===== config.mk =====
export PLATFORM = ihp-sg13g2
export DESIGN_NAME = prog_sequencer
export DESIGN_NICKNAME = d
export VERILOG_FILES = /design/src/rtl/seq_pkg.sv /design/src/rtl/btn_debounce.sv /design/src/rtl/prog_sequencer.sv
export SDC_FILE = /design/constraint.sdc
export NUM_CORES = 1
export LEC_CHECK = 0
export BUFFER_PORTS_ARGS = -buffer_cell sg13g2_buf_2
export CORE_UTILIZATION = 57
export DETAILED_ROUTE_END_ITERATION = 8
export GPL_ROUTABILITY_DRIVEN = 0
export PLACE_DENSITY = 0.91
export SKIP_CTS_REPAIR_TIMING = 1
export SLEW_MARGIN = 30
export SYNTH_ARGS = -nofsm -noshare
export SYNTH_HDL_FRONTEND = slang
export SYNTH_SLANG_ARGS = --single-unit

===== constraint.sdc =====
create_clock -name CLK_50 -period 1.4 [get_ports CLK_50]
set_input_delay 0.07 -clock CLK_50 [delete_from_list [all_inputs] [get_ports CLK_50]]
set_output_delay 0.07 -clock CLK_50 [all_outputs]
set_load 0.005 [all_outputs]

===== src/rtl/seq_pkg.sv =====
// Shared types and constants for the program sequencer: FSM state encoding,
// the HALT sentinel word and the instruction field layout.
package seq_pkg;

  typedef enum logic [1:0] {
    S_IDLE,
    S_FETCH,
    S_ISSUE,
    S_HALTED
  } state_t;

  localparam logic [16:0] HALT_WORD = 17'h1FFFF;

  localparam int OP_MSB = 16;
  localparam int OP_LSB = 15;
  localparam int OPND_W = 15;

endpackage


===== src/rtl/btn_debounce.sv =====
// Pushbutton conditioner: 2-FF synchronizer, level debounce over DEB_CYCLES
// consecutive stable cycles, and a one-cycle pulse on the debounced rising edge.
module btn_debounce #(
  parameter int DEB_CYCLES = 500000
) (
  input  logic clk,
  input  logic rst_n,
  input  logic btn,
  output logic pulse
);

  localparam int CNT_W = (DEB_CYCLES > 1) ? $clog2(DEB_CYCLES) : 1;
  localparam logic [CNT_W-1:0] CNT_TERM = CNT_W'(DEB_CYCLES - 1);

  logic [1:0]       sync;
  logic             level;
  logic [CNT_W-1:0] cnt;

  // NOTE: sequential state uses non-blocking assignments so every register
  // samples pre-edge values, independent of statement order.
  always_ff @(posedge clk or negedge rst_n) begin
    if (!rst_n) begin
      sync  <= '0;
      level <= 1'b0;
      cnt   <= '0;
      pulse <= 1'b0;
    end else begin
      sync  <= {sync[0], btn};
      pulse <= 1'b0;
      if (sync[1] == level) begin
        cnt <= '0;
      end else if (cnt == CNT_TERM) begin
        // Differing for DEB_CYCLES consecutive cycles: accept the new level.
        cnt   <= '0;
        level <= sync[1];
        pulse <= sync[1];
      end else begin
        cnt <= cnt + CNT_W'(1);
      end
    end
  end

endmodule


===== src/rtl/prog_sequencer.sv =====
// Program sequencer: slow tick or debounced single-step triggers a ROM fetch,
// and the word is issued to the BCD adder stage over a valid/ready handshake.
module prog_sequencer
  import seq_pkg::*;
#(
  parameter int CLK_HZ     = 50000000,
  parameter int TICK_HZ    = 1,
  parameter int DEB_CYCLES = 500000,
  parameter int ADDR_W     = 4,
  parameter int LAST_ADDR  = 15,
  parameter int WRAP       = 1
) (
  input  logic              CLK_50,
  input  logic              rst_n,
  input  logic              run_sw,
  input  logic              step_btn,
  input  logic              clr,
  output logic [ADDR_W-1:0] rom_addr,
  input  logic [16:0]       rom_data,
  output logic [1:0]        instr_op,
  output logic [OPND_W-1:0] instr_operand,
  output logic              instr_valid,
  input  logic              instr_ready,
  output logic [ADDR_W-1:0] pc,
  output logic              halted,
  output logic              overrun,
  output logic              tick
);

  localparam int DIV  = CLK_HZ / TICK_HZ;
  localparam int PS_W = (DIV > 1) ? $clog2(DIV) : 1;
  localparam logic [PS_W-1:0]   PS_TERM = PS_W'(DIV - 1);
  localparam logic [ADDR_W-1:0] LAST    = ADDR_W'(LAST_ADDR);

  logic [PS_W-1:0] ps_cnt;
  logic [1:0]      run_sync;
  logic            step_pulse;
  logic            trigger;
  state_t          state;

  always_ff @(posedge CLK_50 or negedge rst_n) begin
    if (!rst_n) begin
      ps_cnt <= '0;
      tick   <= 1'b0;
    end else if (ps_cnt == PS_TERM) begin
      ps_cnt <= '0;
      tick   <= 1'b1;
    end else begin
      ps_cnt <= ps_cnt + PS_W'(1);
      tick   <= 1'b0;
    end
  end

  always_ff @(posedge CLK_50 or negedge rst_n) begin
    if (!rst_n) run_sync <= '0;
    else        run_sync <= {run_sync[0], run_sw};
  end

  btn_debounce #(
    .DEB_CYCLES(DEB_CYCLES)
  ) u_step_deb (
    .clk  (CLK_50),
    .rst_n(rst_n),
    .btn  (step_btn),
    .pulse(step_pulse)
  );

  assign trigger = run_sync[1] ? tick : step_pulse;

  always_ff @(posedge CLK_50 or negedge rst_n) begin
    if (!rst_n) begin
      state         <= S_IDLE;
      pc            <= '0;
      rom_addr      <= '0;
      instr_op      <= '0;
      instr_operand <= '0;
      instr_valid   <= 1'b0;
      halted        <= 1'b0;
      overrun       <= 1'b0;
    end else begin
      // Triggers are never queued; a busy sequencer only records the loss.
      if (trigger && (state == S_FETCH || state == S_ISSUE)) overrun <= 1'b1;

      if (clr) begin
        pc          <= '0;
        instr_valid <= 1'b0;
        halted      <= 1'b0;
        state       <= S_IDLE;
      end else begin
        case (state)
          S_IDLE: begin
            if (trigger) begin
              rom_addr <= pc;
              state    <= S_FETCH;
            end
          end
          S_FETCH: begin
            if (rom_data == HALT_WORD) begin
              halted <= 1'b1;
              state  <= S_HALTED;
            end else begin
              instr_op      <= rom_data[OP_MSB:OP_LSB];
              instr_operand <= rom_data[OPND_W-1:0];
              instr_valid   <= 1'b1;
              state         <= S_ISSUE;
            end
          end
          S_ISSUE: begin
            if (instr_ready) begin
              instr_valid <= 1'b0;
              if (pc == LAST) begin
                if (WRAP != 0) begin
                  pc    <= '0;
                  state <= S_IDLE;
                end else begin
                  halted <= 1'b1;
                  state  <= S_HALTED;
                end
              end else begin
                pc    <= pc + ADDR_W'(1);
                state <= S_IDLE;
              end
            end
          end
          S_HALTED: ;
          default: state <= S_IDLE;
        endcase
      end
    end
  end

endmodule


==> results.yml, run 1 <==
sta:
  max_clock_freq_ghz: 0.759
  timing.final.hold_violations: 0
  slew-limit-headroom: 0.862
  grt_setup_unrepaired: "no"
  pins_over_their_fanout_limit: 1
  pin_slew_with_the_least_headroom_to_its_limit_ps: 346
  final-setup-viol-count: 0
  fin_skew_ps: 3.98
  timing.final.max_slew_violations: 0
  finalWorstPathRequiredPeriod_ps: 1320
  timing.setup.tns_ps: 0
  post-route-period-util: 0.941
routing:
  detail_route.first_pass.iterations: 5
  drc: 0
  first_iter_violations: 307
  drt-metal2-wl_um: 6940
  via_count_normalized_by_instance_count: 6.56
  dr_wl_metal3_um: 5110
  avgRoutedWirePerCell_um: 27.7
  route.final.wire_length_um: 12800
  detail-route-antenna-nets: 0
  wl_metal4_um: 783
  via_count: 3045
logic_synthesis:
  yosys_register_bits: 82
  ys_types: 32
  sequential_fraction_of_the_synthesis_area: 0.588
  synth_comb_area_leader: "simple AND/OR/NAND/NOR gates"
  syn-num-nets: 362
  yosysWarningCount: 1
  synth_compound_gate_area_share: 0.0544
  area_of_the_mapped_netlist_um2: 6830
  synth_xor_area_frac: 0.0722
  post_synth_inst_count: 339
  synth.avg_cell_area_um2: 20.2
  synth.area.mux_share: 0.0550
  synth_simple_gate_area_frac: 0.203
global_routing:
  grt_pass1_wl_um: 18000
  maximum_number_of_pins_on_one_net_before_global_route_repair: 17
  initial_antenna_violation_count: 0
  grt_pass1_vias: 2799
  grt_remaining_overflow: 0
  global_routing_usage_summed_across_all_routing_layers: 0.0749
power:
  p_sw_frac: 0.144
  intPower_w: 0.00412
  share_comb_of_total_power: 0.026
  irDropWorstVdd_mv: 13.1
  power-per-cell-area_nw_per_um2: 583
  p_seq_frac: 0.659
  clock_power_share: 0.315
  p_sw_w: 0.000692
  total_leakage_power_nw: 271
  p_total_w: 0.00481
worst_setup_path:
  end_kind: "flip-flop"
  slowest_stage: "sg13g2_dlygate4sd3_1"
  crit_chain: "dlygate4sd3_1 > buf_2 > nand4_1 > nor4_2 > a21oi_2 > buf_1 > mux2_1"
  path_max_fanout: 7
  slowest_delay_ps: 360
  cp_data_required_time_ps: 1610
  setup.worst_path.class: "input pin to flip-flop"
  worstSetupStartpointType: "input pin"
  critical_path_arrival_ps: 1530
final_layout:
  layout-area-overhead-vs-synth_pct: 20.7
  num_antenna_cells: 0
  number_of_nets_at_the_end_of_the_flow: 475
  final_layout_size_suffix_gt1_frac: 0.181
die:
  floorplan.core_area_um2: 11500
  placementRows: 28
  well_tap_count: 0
  die_width_um: 145
  die_area_um2: 20900
  initial_utilization: 0.593
  floorplan.io_pins: 52
  die_y_um: 145
clock_tree:
  path_clk_slew_ps: 30
  clock-root-buffer: "sg13g2_buf_4"
  clock_sink_count: 82
  clk-insertion-delay-late_ps: 330
  deepest_clock_path_buffer_count: 2
  total_clock_buffers_created_by_cts: 17
  cts_tree: "done"
  clock_tree.htree_level_count: 4
run:
  cap_viol_max_count: 0
worst_hold_path:
  min_path_type: "input pin to flip-flop"
place:
  hpwlAfterDp_um: 8360
  port_buffers: 51
outcome:
  violations: "max-fanout violations"
  outcome: "finished with violations"
## layout by cell type, fill, tap and decap left out, types with 13 or more instances in the layout
cell,n
sg13g2_a21oi_1,15
sg13g2_dfrbpq_1,82
sg13g2_o21ai_1,14
sg13g2_buf_8,16
sg13g2_nand2_1,19
sg13g2_dlygate4sd3_1,21
sg13g2_buf_1,30
sg13g2_buf_2,53
sg13g2_xnor2_1,24
sg13g2_nor2_1,25
sg13g2_mux2_1,13
sg13g2_inv_1,31
sg13g2_nand4_1,23
## metal layers
layer,part of all wire,global-route usage,vias to the layer above
Metal1,-,-,1515
Metal3,0.40,0.109,132
Metal4,0.061,0.000438,0
Metal2,0.54,0.201,1398
Metal5,0,0,-
## synth_stat cells (all sizes together)
cell type	n	share of area
dfrbpq	82	0.59
or3	6	0.011
o21ai	14	0.019
and2	3	0.0040
a221oi	3	0.0064
nor2	26	0.028
buf	10	0.014
mux2	20	0.055
inv	17	0.014
a21oi	16	0.022
nor2b	2	0.0027
nor3	14	0.021
nand2b	5	0.0066
nand3b	2	0.0037
and4	5	0.011
xnor2	24	0.051
nand3	12	0.016
nor4	15	0.029
or4	3	0.0064
a21o	4	0.0074
xor2	10	0.021
nand2	19	0.020
nand4	23	0.037
and3	4	0.0074
## critical path: cells and delay by family
family          cells  cell delay (ps)
buf+inv             3              640
simple gates        2              400
compound gates      1              230
mux                 1              170
## final timing paths
check | from | end | slack (ps) | cells after the start
max in group asynchronous | rst_n | pc[3] | 600 | 4
worst max register to register | u_step_deb.cnt[10] | u_step_deb.cnt[18] | 110 | 4
worst min-delay path | clr | halted | 50 | 3
worst min register to register | u_step_deb.sync[0] | u_step_deb.sync[1] | 190 | 0
worst max-delay path | rom_data[0] | instr_operand[10] | 80 | 7
min in group asynchronous | rst_n | u_step_deb.sync[0] | 340 | 2
## flip-flops by register name (all words and copies together) (netlist names)
register          count
halted                1
instr_op              2
instr_operand        15
instr_valid           1
overrun               1
pc                    4
ps_cnt               26
rom_addr              4
run_sync              2
state                 2
tick                  1
u_step_deb.cnt       19
u_step_deb.level      1
u_step_deb.pulse      1
u_step_deb.sync       2
## cells by family (layout without fill, tap and decap cells)
logic type | count (synthesis) | count (layout)
simple gates | 139 | 139
flops | 82 | 82
compound gates | 37 | 37
xor+xnor | 34 | 34
buf+inv | 27 | 152
mux | 20 | 20
## stage by stage
stage / setup WS (ps) / area, um2 / hold WS (ps) / utilization / instances
6_report: 82.9 / 8250 / 54.8 / 0.715 / 464
3_3_place_gp: 202 / 7440 / 162 / 0.645 / 412
4_1_cts: 148 / 7900 / -198 / 0.685 / 443
5_1_grt: 13.1 / 8250 / 53.9 / 0.715 / 464
2_1_floorplan: 286 / 6830 / 102 / - / 339
3_5_place_dp: 148 / 7440 / 161 / 0.645 / 412
## final cells by class
cell class / instances / area [um2]
sequential: 82 / 4020
fill: 444 / 3290
multi-input combinational: 230 / 2630
timing repair buffer: 104 / 1040
clock buffer: 17 / 392
inverter: 17 / 92.5
clock inverter: 14 / 76.2
## power by group through the flow
stage	Clock [W]	Combinational (W)	Sequential, W
floorplan	0	0.0000181	0.00320
global placement	0	0.0000816	0.00320
detailed placement	0	0.0000848	0.00320
CTS	0.00153	0.0000854	0.00317
global route	0.00164	0.000136	0.00317
finish	0.00151	0.000126	0.00317
Note: power is estimated with default switching activity, not from simulation.
==> run 2: changes to the inputs <==
==> constraint.sdc (replaced) <==
create_clock -name CLK_50 -period 1.4 [get_ports CLK_50]
set_input_delay 0.28 -clock CLK_50 [delete_from_list [all_inputs] [get_ports CLK_50]]
set_output_delay 0.28 -clock CLK_50 [all_outputs]
set_load 0.005 [all_outputs]
==> results.yml, run 2 (same netlist as run 1, synthesis figures left out) <==
final_layout:
  registers.top_by_ff_count: "ps_cnt"
  largest_register_ffs: 26
  final_layout_size_suffix_gt1_frac: 0.197
  layout_top_registers: "ps_cnt x26, u_step_deb.cnt x19, instr_operand x15"
  layout.cell_area.non_filler_um2: 7930
  final_cell_mix: "82 x sg13g2_dfrbpq_1, 55 x sg13g2_buf_2, 31 x sg13g2_inv_1"
  final_common_cell: "sg13g2_dfrbpq_1"
  num_antenna_cells: 0
  number_of_nets_at_the_end_of_the_flow: 452
  layout-area-overhead-vs-synth_pct: 16.0
die:
  die_width_um: 145
  well_tap_count: 0
  floorplan.io_pins: 52
  die_y_um: 145
  floorplan.core_area_um2: 11500
  placementRows: 28
  initial_utilization: 0.593
  die_area_um2: 20900
clock_tree:
  cts_tree: "done"
  path_clk_slew_ps: 40
  total_clock_buffers_created_by_cts: 17
  clock_tree.htree_level_count: 4
  clock_sink_count: 82
  clock-root-buffer: "sg13g2_buf_4"
  deepest_clock_path_buffer_count: 2
  clk-insertion-delay-late_ps: 340
worst_setup_path:
  crit_chain: "nand4_1 > nor4_2 > nand3_1 > a221oi_1"
  worstSetupStartpointType: "flip-flop"
  slowest_delay_ps: 280
  setup.worst_path.class: "flip-flop to flip-flop"
  end_kind: "flip-flop"
  critical_path_arrival_ps: 1450
  cp_data_required_time_ps: 1590
  slowest_stage: "sg13g2_nor4_2"
  path_max_fanout: 7
sta:
  max_clock_freq_ghz: 0.793
  timing.setup.tns_ps: 0
  grt_setup_unrepaired: "no"
  timing.final.max_slew_violations: 0
  slew-limit-headroom: 0.875
  fin_ws_ps: 140
  fin_skew_ps: 9.74
  timing.final.hold_violations: 0
  post-route-period-util: 0.900
  finalWorstPathRequiredPeriod_ps: 1260
  final-setup-viol-count: 0
  pin_slew_with_the_least_headroom_to_its_limit_ps: 314
  pins_over_their_fanout_limit: 1
power:
  total_leakage_power_nw: 275
  power-per-cell-area_nw_per_um2: 600
  p_total_w: 0.00476
  irDropWorstVdd_mv: 4.79
worst_hold_path:
  min_path_type: "input pin to flip-flop"
routing:
  via_count: 2889
  first_iter_violations: 206
  detail_route.first_pass.iterations: 4
  avgRoutedWirePerCell_um: 26.2
  drc: 0
  via_count_normalized_by_instance_count: 6.55
  route.final.wire_length_um: 11500
  detail-route-antenna-nets: 0
run:
  cap_viol_max_count: 0
place:
  port_buffers: 51
  place_ws_ps: 140
  hpwlAfterDp_um: 8570
  postPlaceCellArea_um2: 7430
global_routing:
  grt_remaining_overflow: 0
  grt_busiest_layer: "Metal2"
  maximum_number_of_pins_on_one_net_before_global_route_repair: 17
  global_routing_usage_summed_across_all_routing_layers: 0.0792
  grt_pass1_vias: 2916
  use_metal2: 0.215
  grt.metal3_usage: 0.113
  grt_pass1_wl_um: 18700
  initial_antenna_violation_count: 0
  global_route.usage.metal4: 0.00197
outcome:
  outcome: "finished with violations"
  violations: "max-fanout violations"
run 2: per-layer routing:
metal   routed length [um]  part of all wire
Metal3                4720              0.41
Metal5                   0                 0
Metal2                6060              0.53
Metal4                 756             0.066
run 2: final timing paths:
check	startpoint	end	slack (ps)	cells after the start
max	u_step_deb.cnt[9]	u_step_deb.cnt[18]	140	4
min	rom_data[12]	instr_operand[12]	140	2
max reg2reg	u_step_deb.cnt[9]	u_step_deb.cnt[18]	140	4
min reg2reg	u_step_deb.sync[0]	u_step_deb.sync[1]	190	0
max in group asynchronous	rst_n	instr_operand[9]	820	3
min in group asynchronous	rst_n	u_step_deb.cnt[3]	190	1
run 2: final cells by class:
type	instances	area (um2)
clock buffer	17	392
clock inverter	14	76.2
fill	514	3610
sequential	82	4020
inverter	17	92.5
timing repair buffer	81	722
multi-input combinational	230	2630
run 2: metrics by stage:
step | hold WS, ps | cells | utilization
final | 142 | 441 | 0.687
after global routing | 101 | 441 | 0.687
after CTS | 16.9 | 439 | 0.685
after detailed placement | 192 | 408 | 0.644
after global placement | 186 | 408 | 0.644
after floorplan | 184 | 339 | -
run 2: critical path: cells and delay by family, from the launching register on:
family	cells	cell delay [ps]
and+or+nand+nor	3	690
DFF	1	260
AOI/OAI and AO/OA	1	160
run 2: power by group:
part / switching (W) / internal, W / total [W]
registers: 0.00000734 / 0.00316 / 0.00317
clock network: 0.000605 / 0.000891 / 0.00150
logic: 0.0000557 / 0.0000369 / 0.0000927
==> run 3: changes to the inputs <==
Settings changed: CTS_BUF_LIST set to sg13g2_buf_16.
==> results.yml, run 3 (same netlist as run 1, synthesis figures left out) <==
global_routing:
  grt_pass1_wl_um: 18800
  initial_antenna_violation_count: 0
  global_routing_usage_summed_across_all_routing_layers: 0.0793
  grt_pass1_vias: 2983
  maximum_number_of_pins_on_one_net_before_global_route_repair: 17
  grt_remaining_overflow: 0
clock_tree:
  clock-root-buffer: "sg13g2_buf_16"
  path_clk_slew_ps: 20
  clock_sink_count: 82
  clock_tree.htree_level_count: 4
  clk-insertion-delay-late_ps: 210
  deepest_clock_path_buffer_count: 2
  cts_tree: "done"
  total_clock_buffers_created_by_cts: 17
die:
  initial_utilization: 0.593
  die_area_um2: 20900
  die_width_um: 145
  die_y_um: 145
  floorplan.io_pins: 52
  floorplan.core_area_um2: 11500
  well_tap_count: 0
  placementRows: 28
worst_setup_path:
  end_kind: "flip-flop"
  worstSetupStartpointType: "flip-flop"
  path_max_fanout: 7
  setup.worst_path.class: "flip-flop to flip-flop"
  cp_data_required_time_ps: 1480
  critical_path_arrival_ps: 1350
final_layout:
  registers.top_by_ff_count: "ps_cnt"
  final_cell_mix: "82 x sg13g2_dfrbpq_1, 55 x sg13g2_buf_2, 31 x sg13g2_inv_1"
  layout.core_utilization: 0.717
  final_common_cell: "sg13g2_dfrbpq_1"
  layoutNonFillerInstCount: 439
  number_of_nets_at_the_end_of_the_flow: 450
  layout-area-overhead-vs-synth_pct: 21.1
  final_layout_size_suffix_gt1_frac: 0.198
  layout_top_registers: "ps_cnt x26, u_step_deb.cnt x19, instr_operand x15"
  num_antenna_cells: 0
  largest_register_ffs: 26
worst_hold_path:
  min_path_type: "input pin to flip-flop"
power:
  p_seq_frac: 0.549
  p_sw_w: 0.000809
  total_leakage_power_nw: 270
  intPower_w: 0.00499
  p_sw_frac: 0.140
  power-per-cell-area_nw_per_um2: 700
  share_comb_of_total_power: 0.015
  clock_power_share: 0.436
  irDropWorstVdd_mv: 8.11
routing:
  detail_route.first_pass.iterations: 4
  via_count: 2859
  drc: 0
  via_count_normalized_by_instance_count: 6.51
  detail-route-antenna-nets: 0
  first_iter_violations: 276
  route.final.wire_length_um: 11600
  avgRoutedWirePerCell_um: 26.4
sta:
  finalWorstPathRequiredPeriod_ps: 1270
  post-route-period-util: 0.906
  pin_slew_with_the_least_headroom_to_its_limit_ps: 333
  grt_setup_unrepaired: "no"
  pins_over_their_fanout_limit: 1
  timing.hold.ws_ps: 158
  timing.final.hold_violations: 0
  fin_ws_ps: 131
  max_clock_freq_ghz: 0.788
  fin_skew_ps: 4.18
  timing.final.max_slew_violations: 0
  timing.setup.tns_ps: 0
  slew-limit-headroom: 0.867
  final-setup-viol-count: 0
place:
  port_buffers: 51
  hpwlAfterDp_um: 8570
  placed_cell_count: 408
  place_ws_ps: 140
outcome:
  violations: "max-fanout violations"
  outcome: "finished with violations"
run:
  cap_viol_max_count: 0
==> run 3: cell types whose count changed in the layout (fill, tap and decap cells not counted) <==
cell                  previous run  this run
sg13g2_buf_16                    0        17
sg13g2_buf_4                     1         0
sg13g2_buf_8                    17         1
sg13g2_dlygate4sd3_1             2         0
==> run 3: critical path, stage by stage, from the launching register on <==
cell and delay, ps:
sg13g2_dfrbpq_1 220, sg13g2_nand4_1 250, sg13g2_nor4_2 350, sg13g2_and3_1 220, sg13g2_xnor2_1 100
==> run 3: per-stage QoR <==
| step | total power, W | cell area (um2) |
|---|---|---|
| finish | 0.00579 | 8270 |
| global route | 0.00593 | 8270 |
| CTS | 0.00582 | 8270 |
| detailed placement | 0.00329 | 7430 |
| global placement | 0.00329 | 7430 |
| floorplan | 0.00322 | 6830 |
==> run 3: final cells by class <==
class | instances | area [um2]
Timing Repair Buffer | 79 | 689
Inverter | 17 | 92.5
Fill cell | 462 | 3260
Sequential cell | 82 | 4020
Clock inverter | 14 | 76.2
Multi-Input combinational cell | 230 | 2630
Clock buffer | 17 | 771
==> run 3: path summary, 6_finish.rpt <==
check | from | end | slack (ps) | cells past startpoint
worst max-delay path | ps_cnt[13] | ps_cnt[24] | 130 | 4
worst min-delay path | run_sw | run_sync[0] | 160 | 1
worst max register to register | ps_cnt[13] | ps_cnt[24] | 130 | 4
worst min register to register | u_step_deb.sync[0] | u_step_deb.sync[1] | 200 | 0
max in group asynchronous | rst_n | instr_operand[3] | 690 | 3
min in group asynchronous | rst_n | u_step_deb.sync[1] | 320 | 1
==> run 3: metal layers <==
layer / track usage / wire [um] / up-vias
Metal5: 0 / 0 / -
Metal4: 0.00329 / 415 / 0
Metal3: 0.114 / 4780 / 71
Metal2: 0.213 / 6380 / 1321
Metal1: - / - / 1467
==> run 3: power groups by stage <==
stage / registers [W] / clock network [W] / logic (W)
2_1_floorplan: 0.00320 / 0 / 0.0000181
3_3_place_gp: 0.00320 / 0 / 0.0000843
3_5_place_dp: 0.00320 / 0 / 0.0000884
4_1_cts: 0.00318 / 0.00255 / 0.0000899
5_1_grt: 0.00318 / 0.00265 / 0.0000987
6_report: 0.00318 / 0.00253 / 0.0000889
